<file path="src/rtl/io_pkg.sv">
// Shared definitions for the board I/O ports: request FSM encoding and default sizing.
package io_pkg;

    typedef enum logic [1:0] {
        IDLE    = 2'd0,
        ARMED   = 2'd1,
        CAPTURE = 2'd2,
        DONE    = 2'd3
    } state_t;

    localparam int SW_WIDTH_DEF       = 15;
    localparam int DATA_WIDTH_DEF     = 32;
    // 10 ms of stable level at a 50 MHz system clock.
    localparam int DEBOUNCE_CYCLES_50 = 500000;

endpackage

</file>
<file path="src/rtl/button_debouncer.sv">
// Active-low push-button conditioner: 2-flop synchroniser, stable-level counter and
// a single-cycle pulse on each accepted press (debounced 1->0 edge).
module button_debouncer #(
    parameter int DEBOUNCE_CYCLES = io_pkg::DEBOUNCE_CYCLES_50
) (
    input  logic clock,
    input  logic reset,
    input  logic key_n,
    output logic press
);

    localparam int CNT_W = (DEBOUNCE_CYCLES < 2) ? 1 : $clog2(DEBOUNCE_CYCLES + 1);

    logic [1:0]       sync_q;
    logic             last_q;
    logic             level_q;
    logic             press_q;
    logic [CNT_W-1:0] cnt_q;

    // NOTE: sequential state uses non-blocking assignments so every flop samples pre-edge values.
    always_ff @(posedge clock) begin
        if (reset) begin
            sync_q  <= 2'b11;
            last_q  <= 1'b1;
            level_q <= 1'b1;
            cnt_q   <= '0;
            press_q <= 1'b0;
        end else begin
            sync_q  <= {sync_q[0], key_n};
            last_q  <= sync_q[1];
            press_q <= 1'b0;
            // Any bounce, or agreement with the accepted level, restarts the stability window.
            if ((sync_q[1] != last_q) || (sync_q[1] == level_q)) begin
                cnt_q <= '0;
            end else if (cnt_q == CNT_W'(DEBOUNCE_CYCLES - 1)) begin
                level_q <= sync_q[1];
                cnt_q   <= '0;
                press_q <= ~sync_q[1];
            end else begin
                cnt_q <= cnt_q + CNT_W'(1);
            end
        end
    end

    assign press = press_q;

endmodule

</file>
<file path="src/rtl/switch_input_port.sv">
// Serves the processor IN instruction: waits for a debounced enter press, samples the
// synchronised switches and returns an extended word with a one-cycle valid strobe.
module switch_input_port
    import io_pkg::*;
#(
    parameter int SW_WIDTH        = SW_WIDTH_DEF,
    parameter int DATA_WIDTH      = DATA_WIDTH_DEF,
    parameter int DEBOUNCE_CYCLES = DEBOUNCE_CYCLES_50,
    parameter int SIGN_EXTEND     = 1
) (
    input  logic                  clock,
    input  logic                  reset,
    input  logic                  enter,
    input  logic [SW_WIDTH-1:0]   switches,
    input  logic                  in_req,
    output logic                  in_valid,
    output logic [DATA_WIDTH-1:0] dataIN,
    output logic                  waiting
);

    localparam int EXT_W = DATA_WIDTH - SW_WIDTH;

    state_t              state_q;
    logic [SW_WIDTH-1:0] sw_meta_q;
    logic [SW_WIDTH-1:0] sw_sync_q;
    logic [SW_WIDTH-1:0] cap_q;
    logic                in_valid_q;
    logic                waiting_q;
    logic                press;
    logic                ext_bit;

    button_debouncer #(
        .DEBOUNCE_CYCLES(DEBOUNCE_CYCLES)
    ) u_enter_deb (
        .clock(clock),
        .reset(reset),
        .key_n(enter),
        .press(press)
    );

    always_ff @(posedge clock) begin
        if (reset) begin
            state_q    <= IDLE;
            sw_meta_q  <= '0;
            sw_sync_q  <= '0;
            cap_q      <= '0;
            in_valid_q <= 1'b0;
            waiting_q  <= 1'b0;
        end else begin
            sw_meta_q  <= switches;
            sw_sync_q  <= sw_meta_q;
            in_valid_q <= 1'b0;
            case (state_q)
                IDLE: begin
                    // A press seen here is dropped; only a press while armed captures.
                    if (in_req) begin
                        state_q   <= ARMED;
                        waiting_q <= 1'b1;
                    end
                end
                ARMED: begin
                    if (!in_req) begin
                        state_q   <= IDLE;
                        waiting_q <= 1'b0;
                    end else if (press) begin
                        state_q    <= CAPTURE;
                        cap_q      <= sw_sync_q;
                        in_valid_q <= 1'b1;
                    end
                end
                CAPTURE: begin
                    state_q   <= DONE;
                    waiting_q <= 1'b0;
                end
                DONE: begin
                    if (!in_req) state_q <= IDLE;
                end
                default: state_q <= IDLE;
            endcase
        end
    end

    assign ext_bit  = (SIGN_EXTEND != 0) && cap_q[SW_WIDTH-1];
    assign dataIN   = {{EXT_W{ext_bit}}, cap_q};
    assign in_valid = in_valid_q;
    assign waiting  = waiting_q;

endmodule
</file>
<file path="config.mk">
export PLATFORM = asap7
export DESIGN_NAME = switch_input_port
export DESIGN_NICKNAME = d
export VERILOG_FILES = /design/src/rtl/io_pkg.sv /design/src/rtl/button_debouncer.sv /design/src/rtl/switch_input_port.sv
export SDC_FILE = /design/constraint.sdc
export NUM_CORES = 1
export LEC_CHECK = 0
export BUFFER_PORTS_ARGS = -buffer_cell BUFx2_ASAP7_75t_R
export CORE_ASPECT_RATIO = 0.8
export CORE_UTILIZATION = 55
export CORNER = TC
export CTS_BUF_LIST = BUFx16f_ASAP7_75t_R
export CTS_CLUSTER_SIZE = 20
export DETAILED_ROUTE_END_ITERATION = 6
export PLACE_DENSITY = 0.8
export SETUP_SLACK_MARGIN = 40.0
export SLEW_MARGIN = 25
export SYNTH_ARGS = -nofsm -noshare
export SYNTH_HDL_FRONTEND = slang
export SYNTH_SLANG_ARGS = --single-unit
</file>
<file path="constraint.sdc">
# times in ps, capacitances in fF
create_clock -name clock -period 320 [get_ports clock]
set_clock_uncertainty 10 [all_clocks]
set_input_delay 48 -clock clock [delete_from_list [all_inputs] [get_ports clock]]
set_output_delay 48 -clock clock [all_outputs]
set_load 5 [all_outputs]
</file>
<file path="asap7_excerpts/config.mk">
# Excerpt of asap7/config.mk
# A value set with ?= is a default, which the design's own settings replace.
export DONT_USE_CELLS          = *x1p*_ASAP7* *xp*_ASAP7*
export DONT_USE_CELLS          += SDF* ICG*
export IO_PLACER_H             ?= M4
export IO_PLACER_V             ?= M5
export PLACE_DENSITY ?= 0.60
export MIN_ROUTING_LAYER       ?= M2
export MIN_CLK_ROUTING_LAYER   ?= M4
export MAX_ROUTING_LAYER       ?= M7
</file>
<file path="asap7_excerpts/tech.lef">
# Excerpt of asap7/lef/asap7_tech_1x_201209.lef
LAYER M1
  TYPE ROUTING ;
  DIRECTION VERTICAL ;
  PITCH 0.036 ;
  WIDTH 0.018 ;
END M1
LAYER M2
  TYPE ROUTING ;
  DIRECTION HORIZONTAL ;
  WIDTH 0.018 ;
  PITCH 0.045 0.036 ;
END M2
LAYER M3
  TYPE ROUTING ;
  DIRECTION VERTICAL ;
  PITCH 0.036 ;
  WIDTH 0.018 ;
END M3
LAYER M4
  TYPE ROUTING ;
  DIRECTION HORIZONTAL ;
  PITCH 0.048 ;
  WIDTH 0.024 ;
END M4
LAYER M5
  TYPE ROUTING ;
  DIRECTION VERTICAL ;
  PITCH 0.048 ;
  WIDTH 0.024 ;
END M5
LAYER M6
  TYPE ROUTING ;
  DIRECTION HORIZONTAL ;
  PITCH 0.064 ;
  WIDTH 0.032 ;
END M6
LAYER M7
  TYPE ROUTING ;
  DIRECTION VERTICAL ;
  PITCH 0.064 ;
  WIDTH 0.032 ;
  TYPE ROUTING ;
  DIRECTION VERTICAL ;
END M7
# Excerpt of asap7/lef/asap7sc7p5t_28_R_1x_220121a.lef
SITE asap7sc7p5t
  CLASS CORE ;
  SIZE 0.054 BY 0.270 ;
END asap7sc7p5t
</file>
<file path="asap7_excerpts/setRC.tcl">
# Excerpt of asap7/setRC.tcl
# kohm/um and fF/um, for estimates until the routed wires are extracted.
set_layer_rc -layer M2 -resistance 4.62311E-02 -capacitance 1.84542E-01
set_layer_rc -layer M3 -resistance 3.63251E-02 -capacitance 1.53955E-01
set_layer_rc -layer M4 -resistance 2.03083E-02 -capacitance 1.89434E-01
set_layer_rc -layer M5 -resistance 1.93005E-02 -capacitance 1.71593E-01
set_layer_rc -layer M6 -resistance 1.18619E-02 -capacitance 1.76146E-01
set_layer_rc -layer M7 -resistance 1.25311E-02 -capacitance 1.47030E-01
set_wire_rc -signal -resistance 3.23151E-02 -capacitance 1.73323E-01
set_wire_rc -clock -resistance 5.13971E-02 -capacitance 1.44549E-01
</file>
<file path="asap7_excerpts/cells.lib">
/* Parts of the Liberty data used for synthesis and timing (excerpt, values as in the source). It
   holds, for a selection of cell families, the type with the most instances after synthesis of run
   1. Some cells of the worst setup path after synthesis of run 1 are included. Delay tables are
   given for some arcs of that path, cut to the rows and columns near its slews and loads. Further
   tables are examples, with their first few index points only. Units and nominal conditions, the
   same in each file, are given once. Everything else is left out. */
/* asap7/lib/NLDM/asap7sc7p5t_INVBUF_RVT_TT_nldm_220122.lib.gz */
library (asap7sc7p5t_INVBUF_RVT_TT_nldm_211120) {
  delay_model : table_lookup;
  capacitive_load_unit (1,ff);
  leakage_power_unit : "1pW";
  time_unit : "1ps";
  voltage_unit : "1V";
  input_threshold_pct_fall : 50;
  input_threshold_pct_rise : 50;
  nom_temperature : 25;
  nom_voltage : 0.7;
  output_threshold_pct_fall : 50;
  output_threshold_pct_rise : 50;
  slew_lower_threshold_pct_fall : 10;
  slew_lower_threshold_pct_rise : 10;
  slew_upper_threshold_pct_fall : 90;
  slew_upper_threshold_pct_rise : 90;
  operating_conditions (PVT_0P7V_25C) {
    process : 1;
    temperature : 25;
    voltage : 0.7;
  }
  cell (INVx1_ASAP7_75t_R) {
    area : 0.04374;
    leakage_power () {
      value : 51.1588;
    }
    pin (Y) {
      direction : output;
      function : "!A";
    }
    pin (A) {
      direction : input;
      capacitance : 0.619928;
    }
  }
}
/* asap7/lib/NLDM/asap7sc7p5t_SEQ_RVT_TT_nldm_220123.lib */
library (asap7sc7p5t_SEQ_RVT_TT_nldm_220123) {
  lu_table_template (delay_template_7x7) {
    variable_1 : input_net_transition;
    variable_2 : total_output_net_capacitance;
  }
  power_lut_template (passive_power_template_7x1) {
    variable_1 : input_transition_time;
  }
  cell (DFFHQNx1_ASAP7_75t_R) {
    area : 0.2916;
    leakage_power () {
      value : 229.737;
    }
    pin (QN) {
      direction : output;
      function : "IQN";
      timing () {
        related_pin : "CLK";
        timing_sense : non_unate;
        timing_type : rising_edge;
        cell_fall (delay_template_7x7) {
          index_1 ("5, 10, 20");
          index_2 ("1.44, 2.88, 5.76");
          values ( \
            "50.6291, 58.9449, 71.3712", \
            "52.3665, 60.6831, 73.1098", \
            "55.6394, 63.9543, 76.3841" \
          );
        }
      }
    }
    pin (CLK) {
      direction : input;
      capacitance : 0.474736;
      internal_power () {
        when : "(!D * !QN)";
        fall_power (passive_power_template_7x1) {
          index_1 ("5, 10");
          values ( \
            "0.573837, 0.570405" \
          );
        }
      }
    }
    pin (D) {
      direction : input;
      capacitance : 0.558822;
    }
    ff (IQN,IQNN) {
      clocked_on : "CLK";
      next_state : "!D";
    }
  }
}
/* asap7/lib/NLDM/asap7sc7p5t_SIMPLE_RVT_TT_nldm_211120.lib.gz */
library (asap7sc7p5t_SIMPLE_RVT_TT_nldm_211120) {
  lu_table_template (delay_template_7x7_x1) {
    variable_1 : input_net_transition;
    variable_2 : total_output_net_capacitance;
  }
  power_lut_template (power_template_7x7_x1) {
    variable_1 : input_transition_time;
    variable_2 : total_output_net_capacitance;
  }
  cell (AND3x2_ASAP7_75t_R) {
    area : 0.10206;
    pin (Y) {
      direction : output;
      function : "(A * B * C)";
      timing () {
        related_pin : "C";
        timing_sense : positive_unate;
        timing_type : combinational;
        cell_rise (delay_template_7x7_x1) {
          index_1 ("10, 20");
          index_2 ("1.44, 2.88");
          values ( \
            "29.4697, 33.7003", \
            "31.2282, 35.4503" \
          );
        }
      }
    }
    pin (A) {
      direction : input;
      capacitance : 0.590458;
    }
    pin (B) {
      direction : input;
      capacitance : 0.550805;
    }
    pin (C) {
      direction : input;
      capacitance : 0.584114;
    }
  }
  cell (NAND2x1_ASAP7_75t_R) {
    area : 0.08748;
    leakage_power () {
      value : 91.2355;
    }
    pin (Y) {
      direction : output;
      function : "(!A) + (!B)";
      timing () {
        related_pin : "B";
        timing_sense : negative_unate;
        timing_type : combinational;
        cell_rise (delay_template_7x7_x1) {
          index_1 ("20, 40");
          index_2 ("0.72, 1.44");
          values ( \
            "13.3084, 16.7799", \
            "17.7759, 22.5123" \
          );
        }
      }
      internal_power () {
        related_pin : "B";
        rise_power (power_template_7x7_x1) {
          index_1 ("5, 10");
          index_2 ("0.72, 1.44, 2.88");
          values ( \
            "0.193895, 0.201608, 0.207855", \
            "0.186267, 0.19231, 0.1993" \
          );
        }
      }
    }
    pin (A) {
      direction : input;
      capacitance : 0.990183;
    }
    pin (B) {
      direction : input;
      capacitance : 0.990331;
    }
  }
  cell (OR4x1_ASAP7_75t_R) {
    area : 0.10206;
    pin (Y) {
      direction : output;
      function : "(A) + (B) + (C) + (D)";
      timing () {
        related_pin : "D";
        timing_sense : positive_unate;
        timing_type : combinational;
        cell_fall (delay_template_7x7_x1) {
          index_1 ("20, 40, 80");
          index_2 ("1.44, 2.88");
          values ( \
            "43.6281, 50.2253", \
            "47.0284, 53.5922", \
            "52.0525, 58.8766" \
          );
        }
      }
    }
    pin (A) {
      direction : input;
      capacitance : 0.596175;
    }
    pin (B) {
      direction : input;
      capacitance : 0.551855;
    }
    pin (C) {
      direction : input;
      capacitance : 0.547777;
    }
    pin (D) {
      direction : input;
      capacitance : 0.567232;
    }
  }
  cell (OR5x1_ASAP7_75t_R) {
    area : 0.11664;
    pin (Y) {
      direction : output;
      function : "(A) + (B) + (C) + (D) + (E)";
      timing () {
        related_pin : "A";
        timing_sense : positive_unate;
        timing_type : combinational;
        cell_fall (delay_template_7x7_x1) {
          index_1 ("20, 40, 80");
          index_2 ("2.88, 5.76");
          values ( \
            "51.4692, 63.3391", \
            "56.6735, 68.7139", \
            "66.1094, 78.1715" \
          );
        }
      }
      timing () {
        related_pin : "E";
        timing_sense : positive_unate;
        timing_type : combinational;
        cell_fall (delay_template_7x7_x1) {
          index_1 ("10, 20, 40, 80");
          index_2 ("1.44, 2.88");
          values ( \
            "51.051, 58.3369", \
            "52.9409, 60.2208", \
            "56.1852, 63.4548", \
            "61.1164, 68.4875" \
          );
        }
      }
    }
    pin (A) {
      direction : input;
      capacitance : 0.516661;
    }
    pin (B) {
      direction : input;
      capacitance : 0.469667;
    }
    pin (C) {
      direction : input;
      capacitance : 0.468006;
    }
    pin (D) {
      direction : input;
      capacitance : 0.468636;
    }
    pin (E) {
      direction : input;
      capacitance : 0.505944;
    }
  }
}
</file>
Use of the excerpt's cells after synthesis of run 1
{"lib_cell": "DFFHQNx1", "n": 73, "area_um2": 21.287}
{"lib_cell": "NAND2x1", "n": 29, "area_um2": 2.537}
{"lib_cell": "INVx1", "n": 27, "area_um2": 1.181}
{"lib_cell": "OR4x1", "n": 4, "area_um2": 0.408}
{"lib_cell": "OR5x1", "n": 3, "area_um2": 0.350}
{"lib_cell": "AND3x2", "n": 2, "area_um2": 0.204}
{"lib_cell": "other types (18)", "n": 132, "area_um2": 12.393}
{"lib_cell": "total", "n": 270, "area_um2": 38.360}

Worst setup path after synthesis of run 1, arc by arc
OpenSTA, ideal clock, no wires.
{"block": "synth_launch", "path_type": "reg2reg", "launch_clock_arrival_ps": 0.0}
{"lib_cell": "DFFHQNx1", "pins": "CLK->QN", "edge_in_out": "rise->fall", "input_transition_ps": 0.0, "fanout": 6, "load_fF": 4.19, "arc_delay_ps": 62.8, "out_arrival_ps": 62.8}
{"lib_cell": "OR5x1", "pins": "A->Y", "edge_in_out": "fall->fall", "input_transition_ps": 43.2, "fanout": 6, "load_fF": 3.68, "arc_delay_ps": 60.8, "out_arrival_ps": 123.6}
{"lib_cell": "OR5x1", "pins": "E->Y", "edge_in_out": "fall->fall", "input_transition_ps": 36.8, "fanout": 4, "load_fF": 2.62, "arc_delay_ps": 61.6, "out_arrival_ps": 185.2}
{"lib_cell": "OR4x1", "pins": "D->Y", "edge_in_out": "fall->fall", "input_transition_ps": 29.8, "fanout": 2, "load_fF": 1.53, "arc_delay_ps": 45.7, "out_arrival_ps": 230.9}
{"lib_cell": "NAND2x1", "pins": "B->Y", "edge_in_out": "fall->rise", "input_transition_ps": 20.0, "fanout": 1, "load_fF": 0.58, "arc_delay_ps": 12.7, "out_arrival_ps": 243.6}
{"lib_cell": "AND3x2", "pins": "C->Y", "edge_in_out": "rise->rise", "input_transition_ps": 17.1, "fanout": 1, "load_fF": 0.56, "arc_delay_ps": 28.1, "out_arrival_ps": 271.7}
{"block": "synth_path_end", "arrival_time_ps": 271.7, "t_required_ps": 289.8, "path_slack_ps": 18.1}

==> results of run 1 <==
==> worst register-to-register path: stages, from the launching register on <==
cell	delay [ps]
DFFHQNx1	52
OR5x1	57
OR4x1	55
OR4x1	49
NAND2x1	13
AND3x2	29
==> registers in the layout, indices dropped and copies added (netlist names), 2 cells and up <==
| register | count |
|---|---|
| cap_q | 15 |
| state_q | 2 |
| u_enter_deb.sync_q | 2 |
| sw_meta_q | 15 |
| sw_sync_q | 15 |
| u_enter_deb.cnt_q | 19 |
==> layout make-up <==
class	instances	area, µm²	area share (%)
clock buffers	10	3.21	6.85
clock inverters	6	0.481	1.03
inverters	27	1.18	2.52
multi-input cells	144	14.0	29.9
flip-flops and latches	73	21.3	45.5
well taps	54	1.57	3.36
repair buffers	66	5.07	10.8
==> power groups by stage <==
stage	registers (mW)	clock network (mW)	logic [mW]
finish	0.281	0.343	0.0163
global route	0.281	0.354	0.0171
CTS	0.281	0.346	0.0165
detailed placement	0.287	0	0.0165
global placement	0.287	0	0.0163
floorplan	0.287	0	0.0112
==> synth_stat cells, drive strengths merged <==
| cell | number |
|---|---|
| DFFHQN | 73 |
| NAND2 | 29 |
| INV | 27 |
| BUF | 26 |
| AND2 | 22 |
| AND3 | 18 |
| NOR2 | 18 |
| OA211 | 17 |
| OR3 | 8 |
| OR2 | 5 |
| OAI21 | 4 |
| OR4 | 4 |
| OA21 | 3 |
| OR5 | 3 |
| AND4 | 2 |
| AND5 | 2 |
| AO21 | 2 |
| XNOR2 | 2 |
| XOR2 | 2 |
| AOI211 | 1 |
| AOI21 | 1 |
| AOI22 | 1 |
==> worst max path at each step <==
stage                          from                    end  depth (start not counted)
6_report       u_enter_deb.cnt_q[3]  u_enter_deb.cnt_q[17]                          5
5_1_grt        u_enter_deb.cnt_q[1]  u_enter_deb.cnt_q[17]                          5
4_1_cts        u_enter_deb.cnt_q[1]  u_enter_deb.cnt_q[17]                          5
3_5_place_dp   u_enter_deb.cnt_q[2]  u_enter_deb.cnt_q[12]                          5
3_3_place_gp   u_enter_deb.cnt_q[2]  u_enter_deb.cnt_q[12]                          5
2_1_floorplan  u_enter_deb.cnt_q[0]  u_enter_deb.cnt_q[12]                          5
==> timing repair <==
item | CTS | global route
hold buffers | 0 | 0
hold endpoints to repair | 0 | 0
pin swaps | 2 | 0
setup buffers | 4 | 1
resized for setup | 0 | 0
setup endpoints to repair | 7 | 3
==> layer usage <==
metal  track usage, %  wire (µm)  vias up
M7                  0          0        -
M5               2.88         28        0
M6                  0          0        0
M4               4.03         59       33
M3               13.0        254      104
M1                  -          -      962
M2               12.4        188     1128
==> placed cells by master, fill, tap and decap left out, types with 4 or more instances in the layout <==
master    netlist  routed
OR3x1           8       8
BUFx16f         0      10
OA211x2        17      17
NAND2x1        29      29
AND2x2         22      22
DFFHQNx1       73      73
OR2x2           5       5
INVx1          27      28
BUFx2          26      52
AND3x1         16      16
OR4x1           4       4
OAI21x1         4       4
BUFx3           0      13
NOR2x1         18      18
==> cells by family (layout without fill, tap and decap cells) <==
group           after synthesis  after routing  synth area share [%]
simple gates                111            111                  26.0
xor+xnor                      4              4                  1.71
flops                        73             73                  55.5
buf+inv                      53            109                  8.02
compound gates               29             29                  8.78
==> metrics by stage <==
step	cell area, µm²	std cells	setup slack, ps
after CTS	46.7	379	42.9
final	46.8	380	41.3
after global routing	46.8	380	33.8
after floorplan	38.4	270	18.2
after global placement	42.7	359	26.4
after detailed placement	42.7	359	22.8
==> run metrics, run 1 <==
status completed; CP Class flip-flop to flip-flop; fin crit share between 80 and 90%; Final Util between 60% and 70%; Distinct cells, synth 24; router iterations before antenna repair 4; cell area after synthesis 38.4 µm²; Max Root-Sink Buffers 2; Layout fillers a little over 300; WHS 11.4 ps; Slowest-stage cell, CP OR5x1; synth warn 1; CTS tree done; die height 9.47 µm; die area about 110 µm²; R2R cell count 5; CTS Buf Count 9; CTS H-tree depth 3; CP max FO 7; Antenna Diode Count 0; Post-Syn Instances 270; switch share 20.6%; Worst Tran Pin Value 102 ps; Worst R2R Setup Slack 41 ps; Boundary Pins between 50 and 60; Synth area leader DFFHQNx1; final hold vios 0; Syn Nets 289; Pleak ~46 nW; Crit path max-delay family simple AND/OR/NAND/NOR gates; Crit path largest cell delay between 50 and 60 ps; RSZ-0062 raised after global routing true; DRC Markers 0; Hold Path Class input pin to flip-flop; P_int 0.508 mW; CP Data Required Time 343 ps; synth top area cells DFFHQNx1 55%, NAND2x1 6.6%, OA211x2 5.2%; share of cells above drive strength 1 between 40 and 50%; Placer Congestion a little over 0.5; Pwr Density 13,700 nW/µm²; Tmin final 279 ps; CP Cell Sequence OR5x1 -> OR4x1 -> OR4x1 -> NAND2x1 -> AND3x2; worst hold path stage count 2; peak supply drop 0.00458 V; vias per std cell approximately 5.9; core footprint between 60 and 70 µm²; flops & latches, synth 73; Final Max Tran Viols 0; Synth Area per Inst 0.142 µm²; Initial DRC Count 51; nets 340; Rows 27; CTS root buffer BUFx16f; Sequential Power Share 43.9%; WL final 531 µm; total power 0.640 mW; reg2reg start u_enter_deb.cnt_q[3]; fmax roughly 3.6 GHz; total track usage 6.58%; GR Overflow Total 0; CTS Sinks 73; Clk pwr share roughly 54%; routed via count 2,227; critical path launch point type flip-flop; post-synthesis sequential area ratio a little under three fifths; pin count of the biggest net entering global routing 32; Worst-path clk slew 11 ps; Syn-to-layout area delta 22.0%; vias in the first global route approximately 2.2k; final setup vio count 0; Setup TNS 0 ps; Final ANT Viol Nets 0; reg2reg end u_enter_deb.cnt_q[17]; Max-Slew Margin vs Limit between 60% and 70%; Comb pwr share under 10%; wire per inst 1.40 µm; Die Wd around 11 µm; Top cell by count, worst path OR4x1; Net Sw Power between 0.1 and 0.15 mW; initial core utilization 56.7%; hold path start switches[6]; Post-DP HPWL 380 µm; Crit. End Element flip-flop; Buffers on Ports 52; worst path bufs/invs 0; endpoint of the worst hold-timing path sw_meta_q[6]; first-pass GRT wire length 884 µm; arrival time of the worst setup path 302 ps; Yosys top cell area share between 50 and 60%; MaxCap Viol Count 0; clock latency on the worst-skew pair around 47 ps
Power figures use the tool's default switching activity.
==> inputs of run 2 (changes only) <==
--- a/config.mk
+++ b/config.mk
@@ -12,9 +12,11 @@
 export CTS_BUF_LIST = BUFx16f_ASAP7_75t_R
 export CTS_CLUSTER_SIZE = 20
 export DETAILED_ROUTE_END_ITERATION = 6
-export PLACE_DENSITY = 0.8
+export PLACE_DENSITY = 0.79
 export SETUP_SLACK_MARGIN = 40.0
 export SLEW_MARGIN = 25
 export SYNTH_ARGS = -nofsm -noshare
 export SYNTH_HDL_FRONTEND = slang
+export SYNTH_HIERARCHICAL = 1
+export SYNTH_MINIMUM_KEEP_SIZE = 0
 export SYNTH_SLANG_ARGS = --single-unit
==> run 2 against run 1 <==
Hold slack lost 1.3 ps. Clock power increased by 10%. First-iteration DRC count is 71% higher. Wire length is 21% higher. Fmax fell by 1.8%. Die area rose by 5.9%. Via count rose by 13%. Power increased by 5.9%. Flip-flop and latch count did not move. Global-route usage grew 0.73 points. Clock-buffer cell count up 1. Critical path type unchanged. Largest cell class unchanged. Largest power group unchanged.
==> run metrics, run 2 <==
Syn-to-layout area delta 23.6%; Synth async-reset ratio 0% (unchanged); CTS Sinks 73 (unchanged); crit path to u_enter_deb/cnt_q[14]; core footprint 72.7 µm² (+7.3%); clock latency on the worst-skew pair 47 ps (about the same); CTS root buffer BUFx16f; Worst R2R Setup Slack 36 ps (-5 ps); router iterations before antenna repair 3 (-1); die area 114 µm² (+5.9%); DP Cell Count 374 (+4.2%); Post-CTS Hold Buffers 0 (unchanged); uppermost layer routed M5; Worst-path clk slew 12 ps (about the same); vias per std cell 6.30 (+7.5%); reg2reg start u_enter_deb/cnt_q[3]; Final ANT Viol Nets 0 (unchanged); Sequential Power Share 41.4% (-2.5 points); Initial DRC Count 87 (+71%); Final Util 70.0% (+0.92 points); Distinct cells, synth 28 (+17%); Crit path largest cell delay 58 ps (about the same); final hold vios 0 (unchanged); routed wl M3 268 µm (+5.5%); RSZ-0062 raised after global routing true; Placer Congestion 0.550 (+6.3%); wire per inst 1.61 µm (+15%); CP Data Required Time 343 ps (about the same); nets 359 (+5.6%); CTS Buf Count 9 (unchanged); Post-DP HPWL 431 µm (+13%); final setup vio count 0 (unchanged); Boundary Pins 53 (unchanged); CP Class flip-flop to flip-flop; critical path launch point type flip-flop; Crit path max-delay family simple AND/OR/NAND/NOR gates; Crit. End Element flip-flop; total track usage 7.31% (+0.73 points); routed via count 2,527 (+13%); Pwr Density 13,300 nW/µm² (-2.6%); most common cell in the netlist DFFHQNx1; Synth Area per Inst 0.146 µm² (+2.8%); initial core utilization 56.7% (about the same); DR WL M4 70 µm (+19%); Setup TNS 0 ps (unchanged); pin count of the biggest net entering global routing 35 (+9.4%); commonest non-fill, non-tap cells in the layout 73 x DFFHQNx1, 52 x BUFx2, 29 x INVx1; WL final 644 µm (+21%); status completed; die height 9.74 µm (+2.8%); CP Cell Sequence OR5x1 -> OR3x2 -> BUFx6f -> OR4x1 -> NAND2x1 -> OA211x2; DRC Markers 0 (unchanged); Rows 28 (+3.7%); flops & latches, synth 73 (unchanged); Pleak 49.2 nW (+6.3%); Yosys top cell area share 51.7% (-3.8 points); R2R cell count 6 (+1); Max Root-Sink Buffers 2 (unchanged); WHS 10.1 ps (-1.31 ps); Clk pwr share 56.0% (+2.4 points); Worst Tran Pin Value 159 ps (+57.2 ps); peak supply drop 0.00392 V (-14%); Largest register FFs 19 (unchanged); GR Overflow Total 0 (unchanged); Final Max Tran Viols 0 (unchanged); worst path bufs/invs 1 (+1); pre-CTS WS 3.92 ps (-18.9 ps); post-synthesis sequential area ratio 51.7% (-3.8 points); MaxCap Viol Count 0 (unchanged); commonest non-fill, non-tap cell in the layout DFFHQNx1; CTS tree done; cell area after synthesis 41.2 µm² (+7.3%); share of cells above drive strength 1 38.0% (-2.8 points); vias in the first global route 2,299 (+5.9%); first-pass GRT wire length 1.07 mm (+21%); Most flops, register u_enter_deb/cnt_q; arrival time of the worst setup path 307 ps (+5 ps); synth warn 33 (+32); WL M2 279 µm (+48%); P_int 0.532 mW (+4.6%); Tmin final 284 ps (+4.97 ps); Max-Slew Margin vs Limit 50.2% (-18 points); synth top area cells DFFHQNx1 52%, AOI211x1 7.6%, AND5x1 5.1%; Buffers on Ports 52 (unchanged); final worst slack 36.4 ps (-4.97 ps); Antenna Diode Count 0 (unchanged); top_reg_cell synth DFFHQNx1; stages on the worst setup path 6 (+1); CP max FO 4 (-3); Post-Syn Instances 282 (+4.4%); Post-synth top cells 73 x DFFHQNx1, 29 x INVx1, 27 x BUFx2, 19 x AND2x2, 19 x NOR2x1; Hold Path Class input pin to flip-flop; switch share 21.5% (+0.97 points); Net Sw Power 0.146 mW (+11%); Final Non-Filler Cells 401 (+5.5%); Layout fillers 322 (+3.5%); reg2reg end u_enter_deb/cnt_q[14]; crit path from u_enter_deb/cnt_q[3]; Synth area leader DFFHQNx1; CTS H-tree depth 3 (unchanged); fin crit share 88.6% (+1.6 points); Die Wd 11.7 µm (+3.0%); fmax 3.53 GHz (-1.8%); Slowest-stage cell, CP OR5x1; Syn Nets 301 (+4.2%); Comb pwr share 2.6% (about the same)
## run 2: cell types whose count changed in the layout (fill, tap and decap cells not counted), moves of 5 or more
cell      delta
BUFx3       +11
AND5x1      +16
AND4x1       +5
NAND2x1     -13
OA211x2     -12
AOI211x1    +17
## run 2: metal layers
metal / vias to the layer above / global-route usage [%]
M2: 1264 / 17.9
M7: - / 0
M3: 172 / 11.9
M4: 28 / 3.05
M6: 0 / 0
M5: 0 / 3.34
M1: 1063 / -
## run 2: cell type report
class / count / area (µm²) / area share [%]
Clock buffer: 11 / 3.53 / 6.93
Clock inverter: 5 / 0.977 / 1.92
Inverter: 31 / 1.40 / 2.75
Multi-Input combinational cell: 146 / 15.7 / 30.9
Sequential cell: 73 / 21.3 / 41.8
Tap cell: 56 / 1.63 / 3.21
Timing Repair Buffer: 79 / 6.33 / 12.4
## run 2: worst reg2reg max path: stages, from the launching register on
cell and delay (ps):
DFFHQNx1 55, OR5x1 58, OR3x2 42, BUFx6f 21
OR4x1 44, NAND2x1 14, OA211x2 27
## run 2: worst min path at each step
| stage | startpoint | to | slack, ps | depth (start not counted) |
|---|---|---|---|---|
| final | switches[1] | sw_meta_q[1] | 10 | 2 |
| after global routing | switches[10] | sw_meta_q[10] | 7 | 2 |
| after CTS | switches[12] | sw_meta_q[12] | 9 | 2 |
| after detailed placement | u_enter_deb/sync_q[0] | u_enter_deb/sync_q[1] | 37 | 1 |
| after global placement | u_enter_deb/sync_q[0] | u_enter_deb/sync_q[1] | 37 | 1 |
| after floorplan | u_enter_deb/sync_q[0] | u_enter_deb/sync_q[1] | 36 | 1 |
## run 2: repair_timing
action,in CTS,in global routing
gates resized for setup,1,2
setup buffers,10,1
setup endpoints to repair,16,9
pin swaps,11,7
## run 2: through the flow
| stage | area (µm²) | power (mW) |
|---|---|---|
| after floorplan | 41.2 | 0.301 |
| final | 50.9 | 0.678 |
| after global placement | 45.2 | 0.305 |
| after detailed placement | 45.2 | 0.305 |
| after global routing | 50.9 | 0.690 |
| after CTS | 50.8 | 0.679 |
## run 2: power by group through the flow
stage               Sequential, mW  Clock (mW)  Combinational, mW
floorplan                    0.287           0             0.0140
global placement             0.287           0             0.0178
detailed placement           0.287           0             0.0179
CTS                          0.281       0.381             0.0180
global route                 0.280       0.391             0.0189
finish                       0.281       0.379             0.0179
## run 2: logic make-up (layout without fill, tap and decap cells)
| group | after synthesis | after routing | synth area share, % |
|---|---|---|---|
| AO/OA/AOI/OAI | 30 | 30 | 11.0 |
| XOR/XNOR | 2 | 2 | 0.779 |
| buffers and inverters | 63 | 126 | 10.1 |
| flip-flops | 73 | 73 | 51.7 |
| AND/OR/NAND/NOR | 114 | 114 | 26.5 |
==> inputs of run 3 (changes only) <==
--- a/config.mk
+++ b/config.mk
@@ -12,7 +12,7 @@
 export CTS_BUF_LIST = BUFx16f_ASAP7_75t_R
 export CTS_CLUSTER_SIZE = 20
 export DETAILED_ROUTE_END_ITERATION = 6
-export PLACE_DENSITY = 0.79
+export PLACE_DENSITY = 0.87
 export SETUP_SLACK_MARGIN = 40.0
 export SLEW_MARGIN = 25
 export SYNTH_ARGS = -nofsm -noshare
==> run 3 against run 2 <==
Wire length grew 2.3%. Sequential share of layout area grew 0.60 points. Die area unchanged. Sequential power barely moved. Power is 4.0% lower. First-iteration DRC count fell by 39%. Clock-buffer cell count decreased by 1. Utilization shrank 0.98 points. Register-to-register slack is essentially flat. Critical path depth shrank 1. Largest cell class unchanged. Largest power group unchanged.
==> run metrics, run 3 (same netlist as run 2, synthesis figures left out) <==
Net Sw Power 0.140 mW (-4.1%); Most flops, register u_enter_deb/cnt_q; endpoint of the worst hold-timing path sw_meta_q[11]; Final ANT Viol Nets 0 (unchanged); Tmin final 283 ps (-0.319 ps); CP Data Required Time 344 ps (about the same); R2R cell count 5 (-1); WHS 11.0 ps (+0.886 ps); Comb pwr share 2.8% (+0.2 points); final hold vios 0 (unchanged); DP Cell Count 369 (-1.3%); status completed; switch share 21.5% (-0.022 points); router iterations before antenna repair 3 (unchanged); vias per std cell 6.31 (about the same); worst hold path stage count 2 (unchanged); Rows 28 (unchanged); pin count of the biggest net entering global routing 34 (-2.9%); Die Wd 11.7 µm (unchanged); commonest non-fill, non-tap cells in the layout 73 x DFFHQNx1, 52 x BUFx2, 29 x INVx1, 29 x BUFx3; Crit. End Element flip-flop; initial core utilization 56.7% (unchanged); WL final 659 µm (+2.3%); reg2reg end u_enter_deb/cnt_q[16]; crit path from u_enter_deb/cnt_q[2]; CP Class flip-flop to flip-flop; Max Root-Sink Buffers 2 (unchanged); Initial DRC Count 53 (-39%); CTS Sinks 73 (unchanged); Largest register FFs 19 (unchanged); fmax 3.53 GHz (+0.11%); arrival time of the worst setup path 307 ps (about the same); Worst-path clk slew 11 ps (about the same); Buffers on Ports 52 (unchanged); core footprint 72.7 µm² (unchanged); Antenna Diode Count 0 (unchanged); Layout fillers 272 (-16%); fin crit share 88.5% (-0.10 points); CTS Buf Count 9 (unchanged); Post-DP HPWL 432 µm (+0.30%); Max-Slew Margin vs Limit 50.6% (+0.41 points); Boundary Pins 53 (unchanged); Placer Congestion 0.546 (-0.84%); commonest non-fill, non-tap cell in the layout DFFHQNx1; DRC Markers 0 (unchanged); P_int 0.511 mW (-3.9%); Final Max Tran Viols 0 (unchanged); critical path launch point type flip-flop; Pleak 48.5 nW (-1.5%); share of cells above drive strength 1 38.3% (+0.36 points); die area 114 µm² (unchanged); Worst Tran Pin Value 158 ps (-1.31 ps); hold path start switches[11]; total power 0.651 mW (-4.0%); Clk pwr share 54.1% (-1.9 points); total track usage 7.16% (-0.14 points); CTS H-tree depth 3 (unchanged); GR Overflow Total 0 (unchanged); reg2reg start u_enter_deb/cnt_q[2]; vias in the first global route 2,320 (+0.91%); clock latency on the worst-skew pair 46 ps (about the same); MaxCap Viol Count 0 (unchanged); die height 9.74 µm (unchanged); Syn-to-layout area delta 21.9%; RSZ-0062 raised after global routing true; Hold Path Class input pin to flip-flop; Sequential Power Share 43.1% (+1.7 points); Setup TNS 0 ps (unchanged); wire per inst 1.64 µm (+1.8%); first-pass GRT wire length 1.06 mm (-0.28%); final setup vio count 0 (unchanged); CP max FO 6 (+2); CTS root buffer BUFx16f; Final Non-Filler Cells 403 (+0.50%); CTS tree done; Pwr Density 13,000 nW/µm² (-2.6%); nets 361 (+0.56%); peak supply drop 0.00512 V (+31%); Worst R2R Setup Slack 37 ps (about the same); routed via count 2,542 (+0.59%)
## run 3: metal layers
metal / routed length, µm / GRT usage [%] / vias to the layer above
M1: - / - / 1067
M2: 265 / 17.5 / 1261
M3: 287 / 12.1 / 187
M4: 86 / 2.73 / 27
M5: 20 / 3.12 / 0
M6: 0 / 0 / 0
M7: 0 / 0 / -
## run 3: cell type report
cell class	count	area [µm²]	area share (%)
sequential	73	21.3	42.4
multi-input combinational	146	15.7	31.4
timing repair buffer	81	6.33	12.6
clock buffer	10	3.21	6.39
tap	56	1.63	3.25
inverter	31	1.40	2.79
clock inverter	6	0.583	1.16
## run 3: how the worst max path moves through the flow
stage,cells after the start,to,slack (ps)
floorplan,6,u_enter_deb/cnt_q[16],10
CTS,5,u_enter_deb/cnt_q[16],36
global placement,6,u_enter_deb/cnt_q[17],-17
finish,5,u_enter_deb/cnt_q[16],37
global route,5,u_enter_deb/cnt_q[16],32
detailed placement,6,u_enter_deb/cnt_q[17],-26
## run 3: power by group through the flow
stage / sequential (mW) / clock [mW] / combinational [mW]
final: 0.281 / 0.352 / 0.0181
after detailed placement: 0.287 / 0 / 0.0179
after CTS: 0.281 / 0.353 / 0.0181
after global routing: 0.281 / 0.362 / 0.0191
after global placement: 0.287 / 0 / 0.0177
after floorplan: 0.287 / 0 / 0.0140
## run 3: timing repair
action                     in CTS  in global routing
hold buffers                    0                  0
pin swaps                       6                 11
setup endpoints to repair      18                 18
gates resized for setup         1                  1
gates cloned                    1                  0
setup buffers                   9                  8
## run 3: worst max-delay path, stage by stage, from the launching register on
cell and delay (ps):
DFFHQNx1 54, OR5x1 56, OR3x2 45, OR3x2 48, XOR2x2 39, AND2x4 18
## run 3: per-stage QoR
step,instance area (µm²),worst slack (ps),util [%]
detailed placement,44.8,-25.9,61.7
finish,50.2,36.7,69.1
floorplan,41.2,10.3,-
CTS,49.5,36.1,68.1
global route,50.2,31.7,69.1
global placement,44.8,-17.1,61.7
